==> config.mk <==
export PLATFORM = ihp-sg13g2
export DESIGN_NAME = rv_muldiv_seq
export DESIGN_NICKNAME = d
export VERILOG_FILES = /design/src/rtl/muldiv_pkg.sv /design/src/rtl/rv_muldiv_seq.sv
export SDC_FILE = /design/constraint.sdc
export NUM_CORES = 1
export LEC_CHECK = 0
export BUFFER_PORTS_ARGS = -buffer_cell sg13g2_buf_4
export CAP_MARGIN = 30
export CORE_MARGIN = 20
export CORE_UTILIZATION = 55
export CTS_CLUSTER_SIZE = 7
export DETAILED_ROUTE_END_ITERATION = 7
export PLACE_DENSITY = 0.91
export SETUP_SLACK_MARGIN = 0.1
export SKIP_CTS_REPAIR_TIMING = 1
export SLEW_MARGIN = 10
export SYNTH_ARGS = -nofsm -noshare
export SYNTH_HDL_FRONTEND = slang
export SYNTH_SLANG_ARGS = --single-unit
==> constraint.sdc <==
create_clock -name clk -period 3.25 [get_ports clk]
set_input_delay 0.1625 -clock clk [delete_from_list [all_inputs] [get_ports clk]]
set_output_delay 0.1625 -clock clk [all_outputs]
set_load 0.01 [all_outputs]
==> src/rtl/muldiv_pkg.sv <==
// ---------------------------------------------------------------------------
// muldiv_pkg: shared types and constants for the RV32M sequential unit.
// Rev 1.0
// ---------------------------------------------------------------------------
`timescale 1ns/1ps
`default_nettype none

package muldiv_pkg;

   typedef enum logic [2:0] {
      S_IDLE   = 3'd0,
      S_NEG_A  = 3'd1,
      S_NEG_B  = 3'd2,
      S_ITER   = 3'd3,
      S_FIX_LO = 3'd4,
      S_FIX_HI = 3'd5,
      S_DONE   = 3'd6
   } state_t;

   localparam logic [2:0] F3_MUL    = 3'b000;
   localparam logic [2:0] F3_MULH   = 3'b001;
   localparam logic [2:0] F3_MULHSU = 3'b010;
   localparam logic [2:0] F3_MULHU  = 3'b011;
   localparam logic [2:0] F3_DIV    = 3'b100;
   localparam logic [2:0] F3_DIVU   = 3'b101;
   localparam logic [2:0] F3_REM    = 3'b110;
   localparam logic [2:0] F3_REMU   = 3'b111;

   localparam logic [1:0] ALU_AND = 2'b00;
   localparam logic [1:0] ALU_OR  = 2'b01;
   localparam logic [1:0] ALU_ADD = 2'b10;
   localparam logic [1:0] ALU_SLT = 2'b11;

   function automatic logic a_is_signed(input logic [2:0] f3);
      return (f3 == F3_MULH) || (f3 == F3_MULHSU) || (f3 == F3_DIV) || (f3 == F3_REM);
   endfunction

   function automatic logic b_is_signed(input logic [2:0] f3);
      return (f3 == F3_MULH) || (f3 == F3_DIV) || (f3 == F3_REM);
   endfunction

endpackage

`default_nettype wire

==> src/rtl/rv_muldiv_seq.sv <==
// ---------------------------------------------------------------------------
// rv_muldiv_seq: 36-cycle iterative RV32M multiply/divide using a shared ALU.
// Rev 1.0
// ---------------------------------------------------------------------------
`timescale 1ns/1ps
`default_nettype none

module rv_muldiv_seq
   import muldiv_pkg::*;
#(
   parameter int XLEN = 32
) (
   input  logic            clk,
   input  logic            rst_n,
   input  logic            in_valid,
   output logic            in_ready,
   input  logic [2:0]      in_funct3,
   input  logic [XLEN-1:0] in_a,
   input  logic [XLEN-1:0] in_b,
   output logic            out_valid,
   input  logic            out_ready,
   output logic [XLEN-1:0] out_result,
   output logic [XLEN-1:0] alu_a,
   output logic [XLEN-1:0] alu_b,
   output logic            alu_a_invert,
   output logic            alu_b_invert,
   output logic            alu_carry_in,
   output logic [1:0]      alu_op,
   input  logic [XLEN-1:0] alu_y,
   input  logic            alu_carry_out,
   input  logic            alu_zero
);

   state_t          state_q, state_d;
   logic [2:0]      f3_q, f3_d;
   logic [XLEN-1:0] lo_q, lo_d;   // |a|, then product low word or quotient
   logic [XLEN-1:0] hi_q, hi_d;   // product high word or remainder
   logic [XLEN-1:0] b_q, b_d;
   logic            sign_a_q, sign_a_d, sign_b_q, sign_b_d;
   logic            dbz_q, dbz_d, c_lo_q, c_lo_d;
   logic [4:0]      cnt_q, cnt_d;

   logic            is_div, mul_neg, lo_neg, hi_neg;
   logic [XLEN-1:0] r_sh, q_sh;

   assign is_div  = f3_q[2];
   assign mul_neg = sign_a_q ^ sign_b_q;
   assign lo_neg  = is_div ? (mul_neg & ~dbz_q) : mul_neg;
   assign hi_neg  = is_div ? sign_a_q : mul_neg;
   assign r_sh    = {hi_q[XLEN-2:0], lo_q[XLEN-1]};
   assign q_sh    = {lo_q[XLEN-2:0], 1'b0};

   // ALU drive depends only on registered state, never on alu_y.
   always_comb begin
      alu_a        = '0;
      alu_b        = '0;
      alu_a_invert = 1'b0;
      alu_b_invert = 1'b0;
      alu_carry_in = 1'b0;
      alu_op       = ALU_AND;
      case (state_q)
         S_NEG_A, S_NEG_B, S_FIX_LO, S_FIX_HI: begin
            alu_op       = ALU_ADD;
            alu_b_invert = 1'b1;
            alu_carry_in = 1'b1;
            case (state_q)
               S_NEG_A:  alu_b = lo_q;
               S_NEG_B:  alu_b = b_q;
               S_FIX_LO: alu_b = lo_q;
               default: begin
                  alu_b        = hi_q;
                  alu_carry_in = is_div ? 1'b1 : c_lo_q;
               end
            endcase
         end
         S_ITER: begin
            alu_op = ALU_ADD;
            alu_b  = b_q;
            if (is_div) begin
               alu_a        = r_sh;
               alu_b_invert = 1'b1;
               alu_carry_in = 1'b1;
            end else begin
               alu_a = hi_q;
            end
         end
         default: ;
      endcase
   end

   always_comb begin
      state_d    = state_q;
      f3_d       = f3_q;
      lo_d       = lo_q;
      hi_d       = hi_q;
      b_d        = b_q;
      sign_a_d   = sign_a_q;
      sign_b_d   = sign_b_q;
      dbz_d      = dbz_q;
      c_lo_d     = c_lo_q;
      cnt_d      = cnt_q;
      in_ready   = 1'b0;
      out_valid  = 1'b0;
      out_result = '0;
      case (state_q)
         S_IDLE: begin
            in_ready = 1'b1;
            if (in_valid) begin
               f3_d     = in_funct3;
               lo_d     = in_a;
               b_d      = in_b;
               hi_d     = '0;
               cnt_d    = '0;
               sign_a_d = a_is_signed(in_funct3) & in_a[XLEN-1];
               sign_b_d = b_is_signed(in_funct3) & in_b[XLEN-1];
               state_d  = S_NEG_A;
            end
         end
         S_NEG_A: begin
            if (sign_a_q) lo_d = alu_y;
            state_d = S_NEG_B;
         end
         S_NEG_B: begin
            if (sign_b_q) b_d = alu_y;
            dbz_d   = alu_zero;
            state_d = S_ITER;
         end
         S_ITER: begin
            cnt_d = cnt_q + 5'd1;
            if (cnt_q == 5'd31) state_d = S_FIX_LO;
            if (is_div) begin
               // Carry out of R_shifted - |b| means no borrow; ov covers a 33-bit R.
               if (hi_q[XLEN-1] | alu_carry_out) begin
                  hi_d = alu_y;
                  lo_d = q_sh | {{(XLEN-1){1'b0}}, 1'b1};
               end else begin
                  hi_d = r_sh;
                  lo_d = q_sh;
               end
            end else if (lo_q[0]) begin
               hi_d = {alu_carry_out, alu_y[XLEN-1:1]};
               lo_d = {alu_y[0], lo_q[XLEN-1:1]};
            end else begin
               hi_d = {1'b0, hi_q[XLEN-1:1]};
               lo_d = {hi_q[0], lo_q[XLEN-1:1]};
            end
         end
         S_FIX_LO: begin
            c_lo_d = alu_carry_out;
            if (lo_neg) lo_d = alu_y;
            state_d = S_FIX_HI;
         end
         S_FIX_HI: begin
            if (hi_neg) hi_d = alu_y;
            state_d = S_DONE;
         end
         S_DONE: begin
            out_valid = 1'b1;
            case (f3_q)
               F3_MUL, F3_DIV, F3_DIVU: out_result = lo_q;
               default:                 out_result = hi_q;
            endcase
            if (out_ready) state_d = S_IDLE;
         end
         default: state_d = S_IDLE;
      endcase
   end

   always_ff @(posedge clk or negedge rst_n) begin
      if (!rst_n) begin
         state_q  <= S_IDLE;
         f3_q     <= '0;
         lo_q     <= '0;
         hi_q     <= '0;
         b_q      <= '0;
         sign_a_q <= 1'b0;
         sign_b_q <= 1'b0;
         dbz_q    <= 1'b0;
         c_lo_q   <= 1'b0;
         cnt_q    <= '0;
      end else begin
         state_q  <= state_d;
         f3_q     <= f3_d;
         lo_q     <= lo_d;
         hi_q     <= hi_d;
         b_q      <= b_d;
         sign_a_q <= sign_a_d;
         sign_b_q <= sign_b_d;
         dbz_q    <= dbz_d;
         c_lo_q   <= c_lo_d;
         cnt_q    <= cnt_d;
      end
   end

endmodule

`default_nettype wire

After elaboration in Yosys (flattened, before gate mapping). Index checks and enable logic that the tools add are counted.

$add $sub $neg: 1. Multipliers: 0. Divide/modulo/power cells: 0. Order comparisons: 0. Eq/ne operators: 20. Shift-type cells: 0. Mux-type cells: 38. Bitwise gates (word level): 6. Reductions and logical operators: 22.

Operators with widths (count): 32-bit two-way mux (16); 32-bit case mux with 2 select lines (3); 32-bit case mux with 4 select lines (1); 32-bit case mux with 3 select lines (1); 3-bit == test, second input constant (7); 3-bit case mux with 7 select lines (1); 2-bit != test, second input constant (7); 5-bit case mux with 2 select lines (1); 3-bit by 2-bit == test with 1-bit output, second input constant (3); 3-bit two-way mux (3); 3-bit AND reduction (3); 1-bit two-way mux (8); 3-bit by 1-bit == test with 1-bit output, second input constant (2); 3-bit zero test (2); 3-bit OR reduction (2); 5-bit by 1-bit adder with 5-bit output, second input constant (1); 5-bit == test, second input constant (1); 1-bit logical OR (5); 5-bit two-way mux (1); 5-bit OR reduction (1); 1-bit case mux with 2 select lines (2); 2-bit AND reduction (2); 4-bit AND reduction (1); 2-bit nonzero test (2); 9 further kinds (11).

Flip-flop bits (word level): 111. Bits in latches: 0. Bits in writable memories: 0. Bits in read-only memories: 0. Input bits: 105. Output and inout port bits: 103. Word-level logic and storage cells: 97. Memories: 0.

Logic depth before layout (Yosys ltp). Gate-level depths: netlist of the first run.

Depth after elaboration: 5. Gate-level depth with buffers: 10. Mapped depth without buffers: 5.

Least setup slack after synthesis of the first run. Ideal clock, no wire load.

Path kind: reg-to-reg. Start point: register state_q[2]. End point: register b_q[0]. Setup time: 0.122 ns. Arrival: 1.072 ns. Path slack: 2.056 ns. Cell stages (with the launch flop): 9. Period minus slack after synthesis: 1.194 ns. Cell sequence: dfrbpq_1 -> buf_16 -> nor3_2 -> nand2_2 -> buf_4 -> o21ai_1 -> buf_8 -> buf_16 -> mux2_1.

Longest elaborated chain between the ends: 3.

RTL lines: start: declaration (line rv_muldiv_seq.sv:34) `state_t state_q, state_d;`; start signal: assignment (line rv_muldiv_seq.sv:182) `state_q <= state_d;`; 3-bit by 2-bit == test with 1-bit output or 3-bit zero test (tied branches) (line rv_muldiv_seq.sv:105) `case (state_q)`; 2-bit != test (no line) or 2-bit nonzero test (tied branches); 3-bit AND reduction (no line); end signal: assignment (line rv_muldiv_seq.sv:175) `b_q <= '0;`; end signal: assignment (line rv_muldiv_seq.sv:186) `b_q <= b_d;`; end: declaration (line rv_muldiv_seq.sv:38) `logic [XLEN-1:0] b_q, b_d;`.

Several ways; a longest one is shown, not always the timed one. A chain may end at the register's enable or synchronous reset.

Worst setup path in the final report of the first run.
Start point: register state_q[0]. End point: output alu_b[24].

Longest elaborated chain between the ends: 4.

RTL lines: 3-bit == test or 3-bit by 1-bit == test with 1-bit output (tied branches) (line rv_muldiv_seq.sv:61, rv_muldiv_seq.sv:66); 2-bit OR reduction (no line); 32-bit case mux with 2 select lines (line rv_muldiv_seq.sv:66) `case (state_q)`; 32-bit case mux with 2 select lines (*) (line rv_muldiv_seq.sv:61) `case (state_q)`; end: declaration (line rv_muldiv_seq.sv:24) `output logic [XLEN-1:0] alu_b,`.

Mark *: on every way between the ends. The rest lies on a longest branch, timed or not.

==> flow_results.org, run 1 <==
** Status
- Result of the run :: complete, but fails checks
- Failing checks :: fanout limit

** Critical path
- For flop-to-flop paths, the worst setup slack is 1150 ps.
- Data arrival at the endpoint of the critical path :: 2060 ps
- WP buf/inv :: 6
- The critical path is of the reg -> out type.
- The worst register-to-register path begins at state_q[1]$_DFFE_PN0P_.
- Walking the worst path, the cells encountered are inv_2, buf_1, nor2_1, buf_1, buf_1, buf_1, a22oi_1, o21ai_1, buf_4.
- The worst setup path is launched from a register.
- Kind of capture point of the worst setup path :: primary output
- Family of cells with the greatest summed delay on the critical path :: buffers and inverters
- End of the worst register-to-register path :: hi_q[12]$_DFFE_PN0P_
- By instance count, the cell type seen most on the critical path is sg13g2_buf_1.
- Crit path required time :: 3090 ps
- Measured in cells, the most critical reg-to-reg path has a length of 10.
- Worst-path fanout max :: 8
- Longest individual stage delay on the worst path :: 260 ps
- Among all stages on the critical path, the largest delay is contributed by sg13g2_nor2_1.

** Die
- The floorplan step defined a die boundary enclosing 49,000 µm².
- Once the floorplan was initialized, standard cells occupied 56.3% of the core.
- Number of top-level design ports :: 208
- The core region is 32,100 µm².
- Vertical extent of the die :: 221 µm
- Tap insertion was completed with 0 tapcells.
- Horizontal extent of the die :: 221 µm
- Row generation in the floorplan step produced 47 rows.

** Layout
- Area overhead of the layout relative to synthesis :: 17.6%
- Final core area utilization :: 66.2%
- Fraction of final layout cells with drive strength greater than 1 :: 14.6%
- After the last flow step, the layout net total stands at 1,670.
- 0 antenna diodes ended up in the layout.
- After routing the design area is 21,300 µm².
- The count of cells in the finished layout, fillers not included, comes to 1,564.
- Most frequent standard cell in the layout excluding fill and tap cells :: sg13g2_buf_4
- In the final layout, the multi-input gates occupy 10,500 µm².
- Commonest non-fill, non-tap cells in the layout :: sg13g2_buf_4, sg13g2_o21ai_1, sg13g2_buf_1
- Summing all flip-flop and latch instances after layout gives 5440 µm².
- The layout has 1,558 filler cells.

** Power
- The analysis attributes to net switching a power of 3980 µW.
- The analysis attributes to cell leakage a power of 0.853 µW.
- Proportion of power drawn by combinational gates :: 56.8%
- Switching share of power :: 38.0%
- Worst-case vdd ir drop :: 11.6 mV
- The share of total power dissipated in the clock network is 10.9%.
- The internal power of the cells totals 6480 µW.
- Dividing total power by cell area gives a power density of 491 nW/µm².
- Share of power burned in registers :: 32.3%

** Yosys
- In the synthesized netlist the dominant register cell turns out to be sg13g2_dfrbpq_1.
- Per-instance average area after synthesis :: 13.4 µm²
- Of the synthesized area, sequential elements account for 30.1%.
- Syn Std Cell Area :: 18,100 µm²
- Unique masters post-synth :: 28
- After synthesis the netlist holds a flip-flop and latch count of 111.
- Synthesis produced a netlist whose cell count is 1,349.
- Warnings, synthesis :: 1

** Global routing
- Global routing used 12.9% of the available tracks.
- Number of global-route vias before repair :: 10,200
- The first global-routing pass estimated 73.1 mm of wire.
- Total congestion overflow :: 0
- Entering global routing, the biggest net connects 17 pins.
- Antenna violations before repair :: 0

** Worst hold path
- Min-Delay Endpoint :: sign_b_q$_DFFE_PN0P_
- Instance count along the most critical hold path :: 3
- The tightest min-delay check is of the in -> reg type.
- Worst Hold Launch :: in_b[31]

** Routing
- The final route contains 10,800 vias.
- Drt pass-1 iters :: 4
- Final ANT Viol Nets :: 0
- After detailed routing, the average wire length per cell comes to 30.8 µm.
- Drt via density :: 6.93
- After detailed routing, the total wire length is 48.2 mm.
- DRC violations left :: 0
- The first routing iteration left 916 violations.

** Clock network
- Clock-pin slew was measured on the worst setup and hold paths at 30 ps.
- In this run, CTS created clock tree buffers numbering 17.
- Clock tree sinks :: 111
- Clock latency on the worst-skew pair, taken at its later pin, is 300 ps.
- In this run the deepest clock path goes through 2 buffers.
- Clock tree from TritonCTS :: built
- The tree is rooted in a sg13g2_buf_8.
- CTS H-tree lvls :: 4

** STA
- Dividing the final minimum period by the clock period gives 68.5%.
- Sum Neg Setup Slack :: 0 ps
- Layout Skew :: 4.68 ps
- Upper clock frequency limit :: 449 MHz
- Final worst path period need :: 2230 ps
- Measured slew at the worst slew-check pin :: 472 ps
- Max Transition Viols Final :: 0
- Pins over their fanout limit :: 1
- Final setup violation count :: 0
- Setup repair after global routing left no endpoint under its margin.
- The final-report hold violation count came to 0.
- Remaining max-slew budget at the tightest pin :: 81.2%

** Placed design
- Number of cells in the design after placement :: 1,546
- The placed instances occupy a cell area of 20,500 µm².
- Placer Congestion :: 0.565
- Port buffering added 205 buffers.
- The HPWL after detailed placement is 38.8 mm.

** Flow run
- Across the run, the number of max-cap violations was 0.
worst register-to-register path, delay by kind of cell (launching register included):
family	cells	stage delay (ps)
compound gates	3	300
buf+inv	5	880
flops	1	220
simple gates	2	570
area by class of cell:
type / count / share of cell area (%)
Clock buffer: 17 / 3.52
Clock inverter: 1 / 0.0256
Inverter: 44 / 1.13
Multi-Input combinational cell: 1000 / 49.4
Sequential cell: 111 / 25.6
Tie cell: 2 / 0.0682
Timing Repair Buffer: 389 / 20.3
sequential cells by signal, indices dropped and copies added (netlist names):
register / cells
dbz_q: 1
sign_b_q: 1
sign_a_q: 1
lo_q: 32
cnt_q: 5
c_lo_q: 1
hi_q: 32
state_q: 3
f3_q: 3
b_q: 32
cell families (layout without fill, tap and decap cells):
group,Yosys count,in the layout,synth area share (%)
AOI/OAI and AO/OA,445,445,23.8
buffers and inverters,237,451,11.8
muxes,166,166,16.7
xor gates and xnor gates,4,4,0.321
other,1,2,0.0401
and+or+nand+nor,385,385,17.3
DFF,111,111,30.1
Yosys cell counts, types with 36 or more instances:
cell | instances | area share [%]
sg13g2_o21ai_1 | 201 | 10
sg13g2_mux2_1 | 166 | 17
sg13g2_nand2_1 | 166 | 6.7
sg13g2_a21oi_1 | 138 | 6.9
sg13g2_buf_1 | 125 | 5.0
sg13g2_dfrbpq_1 | 111 | 30
sg13g2_a22oi_1 | 67 | 4.0
sg13g2_nand3_1 | 66 | 3.3
sg13g2_nand2b_1 | 61 | 3.1
sg13g2_nor2_1 | 46 | 1.8
sg13g2_buf_2 | 43 | 2.2
sg13g2_inv_1 | 43 | 1.3
sg13g2_nor2b_1 | 36 | 1.8
power by group through the flow:
stage	Combinational, µW	Clock [µW]	Sequential, µW
finish	5940	1140	3380
global route	6440	1190	3440
CTS	5850	1150	3370
detailed placement	5790	0	3370
global placement	5610	0	3350
floorplan	4340	0	3090
per-stage QoR:
stage	setup WS (ps)	hold slack [ps]	power, µW
after CTS	1050	21.7	10400
after global placement	1370	281	8960
final	1020	45.5	10500
after detailed placement	1240	299	9170
after floorplan	2060	260	7430
after global routing	838	21.3	11100
metal layers:
metal / share of wire, % / wire length [µm] / track usage [%]
Metal2: 47 / 22500 / 32.1
Metal3: 45 / 21600 / 20.4
Metal4: 8.4 / 4030 / 0.526
Metal5: 0.16 / 78 / 0
how the worst max path moves through the flow:
stage                            from              endpoint  cells past startpoint
2_1_floorplan  state_q[2]$_DFFE_PN0P_    b_q[0]$_DFFE_PN0P_                      8
3_3_place_gp   state_q[1]$_DFFE_PN0P_  hi_q[10]$_DFFE_PN0P_                     10
4_1_cts        state_q[1]$_DFFE_PN0P_             alu_b[12]                      8
3_5_place_dp   state_q[1]$_DFFE_PN0P_  hi_q[12]$_DFFE_PN0P_                     10
5_1_grt        state_q[0]$_DFFE_PN0P_             alu_b[24]                      9
6_report       state_q[0]$_DFFE_PN0P_             alu_b[24]                      9
Power figures use the tool's default switching activity.
==> run 2, diff against run 1 <==
CORE_UTILIZATION = 53   (was 55)
PLACE_DENSITY = 0.92   (was 0.91)
clock period = 1.9 ns   (was 3.25 ns; I/O delays follow)
==> run 2 against run 1 <==
Compared with the run above:
- the flow still finishes with violations (fanout limit)
- routed wire length up 2.7%
- clock skew up 12 ps
- core utilization down 0.94 points
- hold slack worse by 21 ps
- non-clock buffer count up 36
- worst setup slack worse by 850 ps
- largest power group unchanged
==> flow_results.org, run 2 (synthesized netlist as in run 1, its figures left out) <==
** Power
- The power density relative to cell area came to 835 nW/µm² (was 491 nW/µm²).
- The worst ir drop on vdd is 18.0 mV (was 11.6 mV).
- Total leakage power :: 0.904 µW (was 0.853 µW)

** Routing
- The sum of routed wire length over all layers is 49.5 mm (was 48.2 mm).
- Drt via density :: 6.93 (about the same)
- The total iterations of the first detailed-routing run is 5 (was 4).
- The number of routed nets with antenna violations is 0 (unchanged).
- Number of DRC violations after detailed-routing iteration 0 :: 860 (was 916)
- The total via count after detailed routing is 11,100 (was 10,800).
- The post-detailed-route wirelength per cell is 30.9 µm (was 30.8 µm).
- DRC violations left :: 0 (unchanged)

** STA
- Upper clock frequency limit :: 579 MHz
- The number of max-fanout violations in the final report came to 1 (unchanged).
- Max Transition Viols Final :: 0 (unchanged)
- The final-report hold violation count is 0 (unchanged).
- Final setup violation count :: 0 (unchanged)
- The actual slew at the worst max-slew pin came to 311 ps (was 472 ps).
- The summed negative setup slack over all endpoints is 0 ps (unchanged).
- Hold_ws :: 24.5 ps (was 45.5 ps)
- The remaining max-slew budget at the tightest pin came to 87.6% (was 81.2%).
- Dividing the final minimum period by the clock period gives 90.8%.
- Setup repair after global routing missed its margin: yes (was no).
- After layout, the minimum clock period comes to 1730 ps.
- Layout Skew :: 16.8 ps (was 4.68 ps)

** Layout
- Area occupied by multi-input gates :: 10,500 µm² (about the same)
- The number of fillers in the final layout came to 1,655 (was 1,558).
- The register area came to 5440 µm² (about the same).
- The layout net count came to 1,706 (was 1,670).
- Fraction of final layout cells with drive strength greater than 1 :: 17.3% (was 14.6%)
- The most common cell after layout, fill and taps aside is sg13g2_buf_4 (unchanged).
- The final non-filler cell area was 21,800 µm² (was 21,300 µm²).
- The growth of design area from synthesis to finish is 20.6% (was 17.6%).
- Regs by FF count :: b_q x32, hi_q x32, lo_q x32 (unchanged)
- Number of antenna repair diodes :: 0 (unchanged)
- Non-Filler Instances :: 1,600 (was 1,564)
- Commonest non-fill, non-tap cells in the layout :: sg13g2_buf_4, sg13g2_o21ai_1, sg13g2_nand2_1, sg13g2_mux2_1, sg13g2_buf_1 (was sg13g2_buf_4, sg13g2_o21ai_1, sg13g2_buf_1)
- Final core area utilization :: 65.2% (was 66.2%)

** Critical path
- Kind of capture point of the worst setup path :: primary output (unchanged)
- The startpoint of the lowest-slack register-to-register path is state_q[0]$_DFFE_PN0P_ (was state_q[1]$_DFFE_PN0P_).
- Startpoint kind of the worst setup timing path :: register (unchanged)
- Longest individual stage delay on the worst path :: 270 ps (was 260 ps)
- The cell type of the slowest stage on the worst timing path was sg13g2_dfrbpq_1 (was sg13g2_nor2_1).
- The biggest fanout along the worst timing path is 8 (unchanged).
- The most common cell type on the critical path is sg13g2_buf_1 (unchanged).
- Data arrival at the endpoint of the critical path :: 1630 ps (was 2060 ps)
- Critical-path cell list :: buf_1, buf_1, buf_2, buf_1, a22oi_1, o21ai_1, buf_4 (was inv_2, buf_1, nor2_1, buf_1, buf_1, buf_1, a22oi_1, o21ai_1, buf_4)
- The worst setup path endpoint is alu_b[13] (was alu_b[24]).
- Worst-case register-to-register setup slack :: 290 ps (was 1150 ps)
- The worst setup path startpoint is state_q[2]$_DFFE_PN0P_ (was state_q[0]$_DFFE_PN0P_).
- The critical path data required time was 1800 ps (was 3090 ps).
- Reg2reg path depth :: 8 (was 10)
- Worst setup path category :: reg -> out (unchanged)
- End of the worst register-to-register path :: hi_q[23]$_DFFE_PN0P_ (was hi_q[12]$_DFFE_PN0P_)

** Clock network
- Library cell used as clock root buffer :: sg13g2_buf_8 (unchanged)
- The clock input transition at the sequential cells of the worst setup and hold paths is 30 ps (about the same).
- Clock tree sinks :: 111 (unchanged)
- The TritonCTS clock tree is built (unchanged).
- The clock latency on the worst-skew pair was 310 ps (was 300 ps).
- Clock buffer count from CTS :: 17 (unchanged)
- The deepest level of the CTS H-tree was 4 (unchanged).
- The clock tree buffer depth came to 2 (unchanged).

** Die
- Core Region :: 33,400 µm² (was 32,100 µm²)
- Number of top-level design ports :: 208 (unchanged)
- Vertical extent of the die :: 225 µm (was 221 µm)
- Starting density of the core :: 54.1% (was 56.3%)
- Horizontal extent of the die :: 225 µm (was 221 µm)
- The number of tap cells added at floorplan is 0 (unchanged).
- Number of placement rows :: 48 (was 47)
- Total Die Area :: 50,500 µm² (was 49,000 µm²)

** Worst hold path
- Path class of the lowest-slack min-delay path :: in -> reg (unchanged)
- Instance count along the most critical hold path :: 3 (unchanged)

** Global routing
- Total congestion overflow :: 0 (unchanged)
- Antenna violations before repair :: 0 (unchanged)
- The wire length of the first global-routing pass came to 73.8 mm (was 73.1 mm).
- Number of global-route vias before repair :: 10,300 (was 10,200)
- The combined global-route utilization of all metal layers is 12.5% (was 12.9%).
- Maximum number of pins on one net before global-route repair :: 17 (unchanged)

** Placed design
- Post-DP Area :: 20,700 µm² (was 20,500 µm²)
- The total placed cells including tap cells came to 1,565 (was 1,546).
- Input/output buffers :: 205 (unchanged)
- Placed wire-length estimate after detailed placement :: 39.2 mm (was 38.8 mm)
- Placer Congestion :: 0.553 (was 0.565)

** Status
- Failing checks :: fanout limit (unchanged)
- Result of the run: complete, but fails checks (unchanged).

** Flow run
- The total of max-cap violations was 0 (unchanged).
## run 2: cell types whose count changed in the layout (fill, tap and decap cells not counted), sizes merged
cell         before  now
dlygate4sd3       0   15
buf             406  427
## run 2: worst min path at each step
stage	startpoint	to	slack, ps
5_1_grt	alu_y[20]	hi_q[20]$_DFFE_PN0P_	4
4_1_cts	in_b[31]	sign_b_q$_DFFE_PN0P_	-60
2_1_floorplan	rst_n	b_q[0]$_DFFE_PN0P_	190
3_3_place_gp	in_b[31]	sign_b_q$_DFFE_PN0P_	280
6_report	alu_y[20]	hi_q[20]$_DFFE_PN0P_	20
3_5_place_dp	in_b[31]	sign_b_q$_DFFE_PN0P_	280
## run 2: worst max-delay path: cells and delay by family (launching register included)
kind                   cells  cell delay (ps)
DFF                        1              270
buffers and inverters      5              840
AOI/OAI and AO/OA          2              230
## run 2: layer usage
layer | vias to the layer above | GRT usage, % | wire [µm]
Metal5 | - | 0 | 87
Metal3 | 765 | 19.3 | 21600
Metal1 | 5226 | - | -
Metal2 | 5084 | 31.1 | 23100
Metal4 | 15 | 1.01 | 4750
## run 2: cell type report
class / instances / area share [%]
Multi-Input combinational cell: 1000 / 48.2
Sequential cell: 111 / 24.9
Timing Repair Buffer: 425 / 22.2
Clock buffer: 17 / 3.43
Inverter: 44 / 1.13
Tie cell: 2 / 0.0665
Clock inverter: 1 / 0.0249
## run 2: stage by stage
step                setup slack, ps  total power (µW)
CTS                           -33.0             18000
floorplan                       706             12700
detailed placement              232             15900
global placement                358             15500
finish                          174             18200
global route                   59.1             19300
## run 2: report_power, final
| part | internal (µW) | switching, µW |
|---|---|---|
| Combinational | 5050 | 5360 |
| Sequential | 4980 | 847 |
| Clock | 1260 | 714 |
==> run 3, diff against run 2 <==
SETUP_SLACK_MARGIN = 0.5   (was 0.1)
==> run 3 against run 2 <==
Compared with the run above:
- the flow still finishes with violations (fanout limit)
- first-iteration DRC count up 29%
- clock-buffer cell count unchanged
- worst setup slack better by 120 ps
- sequential share of layout area down 1.6 points
- global-route usage unchanged
- via count up 5.9%
- critical path depth up 1
- sequential cell count unchanged
- critical endpoint is now alu_b[9]
- core utilization up 4.4 points
- final area up 6.8%
- die area unchanged
- routed wire length up 10%
==> flow_results.org, run 3 (synthesized netlist as in run 1, its figures left out) <==
** STA
- The achievable frequency came to 621 MHz (was 579 MHz).
- Final worst path period need :: 1610 ps (was 1730 ps)
- The remaining max-slew budget at the tightest pin is 89.4% (was 87.6%).
- Worst path setup slack after routing :: 291 ps (was 174 ps)
- The share of the clock period used by the worst path was 84.7% (was 90.8%).
- The summed negative setup slack over all endpoints came to 0 ps (unchanged).
- Setup repair after global routing missed its margin :: yes (unchanged)
- Pins over their fanout limit :: 1 (unchanged)
- Measured slew at the worst slew-check pin :: 266 ps (was 311 ps)
- Final count of hold timing violations :: 0 (unchanged)
- Final setup violation count :: 0 (unchanged)
- The number of max-slew violations in the final report came to 0 (unchanged).
- Layout Skew :: 17.4 ps (was 16.8 ps)
- The tightest hold margin came to 28.1 ps (was 24.5 ps).

** Die
- The die span in x was 225 µm (unchanged).
- The die height was 225 µm (unchanged).
- The die area was 50,500 µm² (unchanged).
- Well-Tap Cells :: 0 (unchanged)
- Number of top-level design ports :: 208 (unchanged)
- The starting density of the core was 54.1% (unchanged).
- Number of placement rows :: 48 (unchanged)
- Core Region :: 33,400 µm² (unchanged)

** Routing
- Post-Route WL :: 54.6 mm (was 49.5 mm)
- The total iterations of the first detailed-routing run was 5 (unchanged).
- Vias after detailed routing :: 11,700 (was 11,100)
- Final ANT Viol Nets :: 0 (unchanged)
- Drt via density :: 7.11 (was 6.93)
- Number of DRC violations after detailed-routing iteration 0 :: 1,113 (was 860)
- The DRC violation count after routing is 0 (unchanged).
- The post-detailed-route wirelength per cell is 33.0 µm (was 30.9 µm).

** Layout
- Fraction of final layout cells with drive strength greater than 1 :: 23.8% (was 17.3%)
- Number of antenna repair diodes :: 0 (unchanged)
- Regs by FF count :: b_q x32, hi_q x32, lo_q x32 (unchanged)
- Final #Nets :: 1,759 (was 1,706)
- Area of all placed cells without fillers :: 23,300 µm² (was 21,800 µm²)
- The final non-filler cell total is 1,653 (was 1,600).
- The most common cell after layout, fill and taps aside was sg13g2_buf_4 (unchanged).
- Commonest non-fill, non-tap cells in the layout :: sg13g2_buf_4, sg13g2_o21ai_1, sg13g2_mux2_1 (was sg13g2_buf_4, sg13g2_o21ai_1, sg13g2_nand2_1, sg13g2_mux2_1, sg13g2_buf_1)
- Area overhead of the layout relative to synthesis :: 28.8% (was 20.6%)

** Global routing
- Number of global-route vias before repair :: 10,300 (unchanged)
- Maximum number of pins on one net before global-route repair :: 17 (unchanged)
- Global-route usage over all layers :: 12.5% (unchanged)
- The wire length of the first global-routing pass is 73.8 mm (unchanged).
- Antenna violations before repair :: 0 (unchanged)
- Total congestion overflow :: 0 (unchanged)

** Placed design
- The total placed cells including tap cells was 1,565 (unchanged).
- Input/output buffers :: 205 (unchanged)
- Placer Congestion :: 0.553 (unchanged)
- The post-detailed-placement cell area is 20,700 µm² (unchanged).
- The worst setup slack before clock tree synthesis came to 232 ps (unchanged).
- The placed wire-length estimate after detailed placement came to 39.2 mm (unchanged).

** Flow run
- Max Cap Violations :: 0 (unchanged)

** Power
- The total leakage power is 0.868 µW (was 0.904 µW).
- Power density relative to cell area :: 854 nW/µm² (was 835 nW/µm²)
- The worst ir drop on vdd is 24.3 mV (was 18.0 mV).

** Clock network
- The deepest level of the CTS H-tree is 4 (unchanged).
- Clock tree sinks :: 111 (unchanged)
- Bufs on Longest Clock Path :: 2 (unchanged)
- The TritonCTS clock tree is built (unchanged).
- Clock network latency to the later pin of the worst-skew pair :: 310 ps (about the same)
- Clock input transition at the sequential cells of the worst setup and hold paths :: 30 ps (about the same)
- Clock buffer count from CTS :: 17 (unchanged)
- Library cell used as clock root buffer :: sg13g2_buf_8 (unchanged)

** Critical path
- The category of the critical setup timing path is reg -> out (unchanged).
- WP buf/inv :: 5 (unchanged)
- The family of cells with the greatest summed delay on the critical path was buffers and inverters (unchanged).
- Worst-path fanout max :: 8 (unchanged)
- Data arrival at the endpoint of the critical path :: 1510 ps (was 1630 ps)
- Longest individual stage delay on the worst path :: 250 ps (was 270 ps)
- Startpoint kind of the worst setup timing path :: register (unchanged)
- The cell type of the slowest stage on the worst timing path was sg13g2_dfrbpq_2 (was sg13g2_dfrbpq_1).
- Kind of capture point of the worst setup path :: primary output (unchanged)
- Crit path required time :: 1800 ps (about the same)
- Critical-path cell list :: inv_4, buf_8, nor2_2, buf_8, buf_4, a22oi_1, o21ai_1, buf_4 (was buf_1, buf_1, buf_2, buf_1, a22oi_1, o21ai_1, buf_4)

** Status
- Failing checks: fanout limit (unchanged).
- Result of the run: complete, but fails checks (unchanged).

** Worst hold path
- Path class of the lowest-slack min-delay path :: in -> reg (unchanged)
run 3: cell count changes in the layout (fill, tap and decap cells not counted), sizes merged:
cell,delta
dlygate4sd3,+1
buf,+52
run 3: stage by stage:
step	total power, µW	utilization, %
floorplan	12700	-
global placement	15500	62.0
detailed placement	15900	62.0
CTS	18000	64.2
global route	20900	69.7
finish	19900	69.7
run 3: layout make-up:
cell class / instances / area [µm²]
multi-input cells: 1000 / 10700
fillers: 1474 / 10100
repair buffers: 478 / 6150
flip-flops and latches: 111 / 5450
clock buffers: 17 / 749
inverters: 44 / 258
tie cells: 2 / 14.5
clock inverters: 1 / 5.44
run 3: worst register-to-register path, stage by stage (launching register included):
cell	delay [ps]
sg13g2_dfrbpq_2	250
sg13g2_inv_4	60
sg13g2_buf_1	150
sg13g2_nand3_1	110
sg13g2_buf_1	230
sg13g2_buf_1	290
sg13g2_mux2_1	220
sg13g2_mux2_1	120
run 3: path summary, 6_finish.rpt:
kind	start	endpoint	slack, ps	depth (start not counted)
setup reg to reg	state_q[0]$_DFFE_PN0P_	b_q[9]$_DFFE_PN0P_	360	7
min in group asynchronous	rst_n	lo_q[23]$_DFFE_PN0P_	400	2
max in group asynchronous	rst_n	b_q[5]$_DFFE_PN0P_	910	4
hold reg to reg	cnt_q[3]$_DFFE_PN0P_	cnt_q[3]$_DFFE_PN0P_	300	2
hold / removal	alu_y[17]	hi_q[17]$_DFFE_PN0P_	30	3
setup / recovery	state_q[0]$_DFFE_PN0P_	alu_b[9]	290	8
run 3: per-layer routing:
layer   routed length (µm)  track usage [%]  part of all wire, %
Metal2               24800             31.1                   45
Metal4                6710             1.01                   12
Metal5                  90                0                 0.16
Metal3               23000             19.3                   42
run 3: power breakdown:
part | internal (µW) | switching [µW] | total (µW)
registers | 4980 | 894 | 5870
clock network | 1260 | 722 | 1990
logic | 6090 | 5940 | 12000
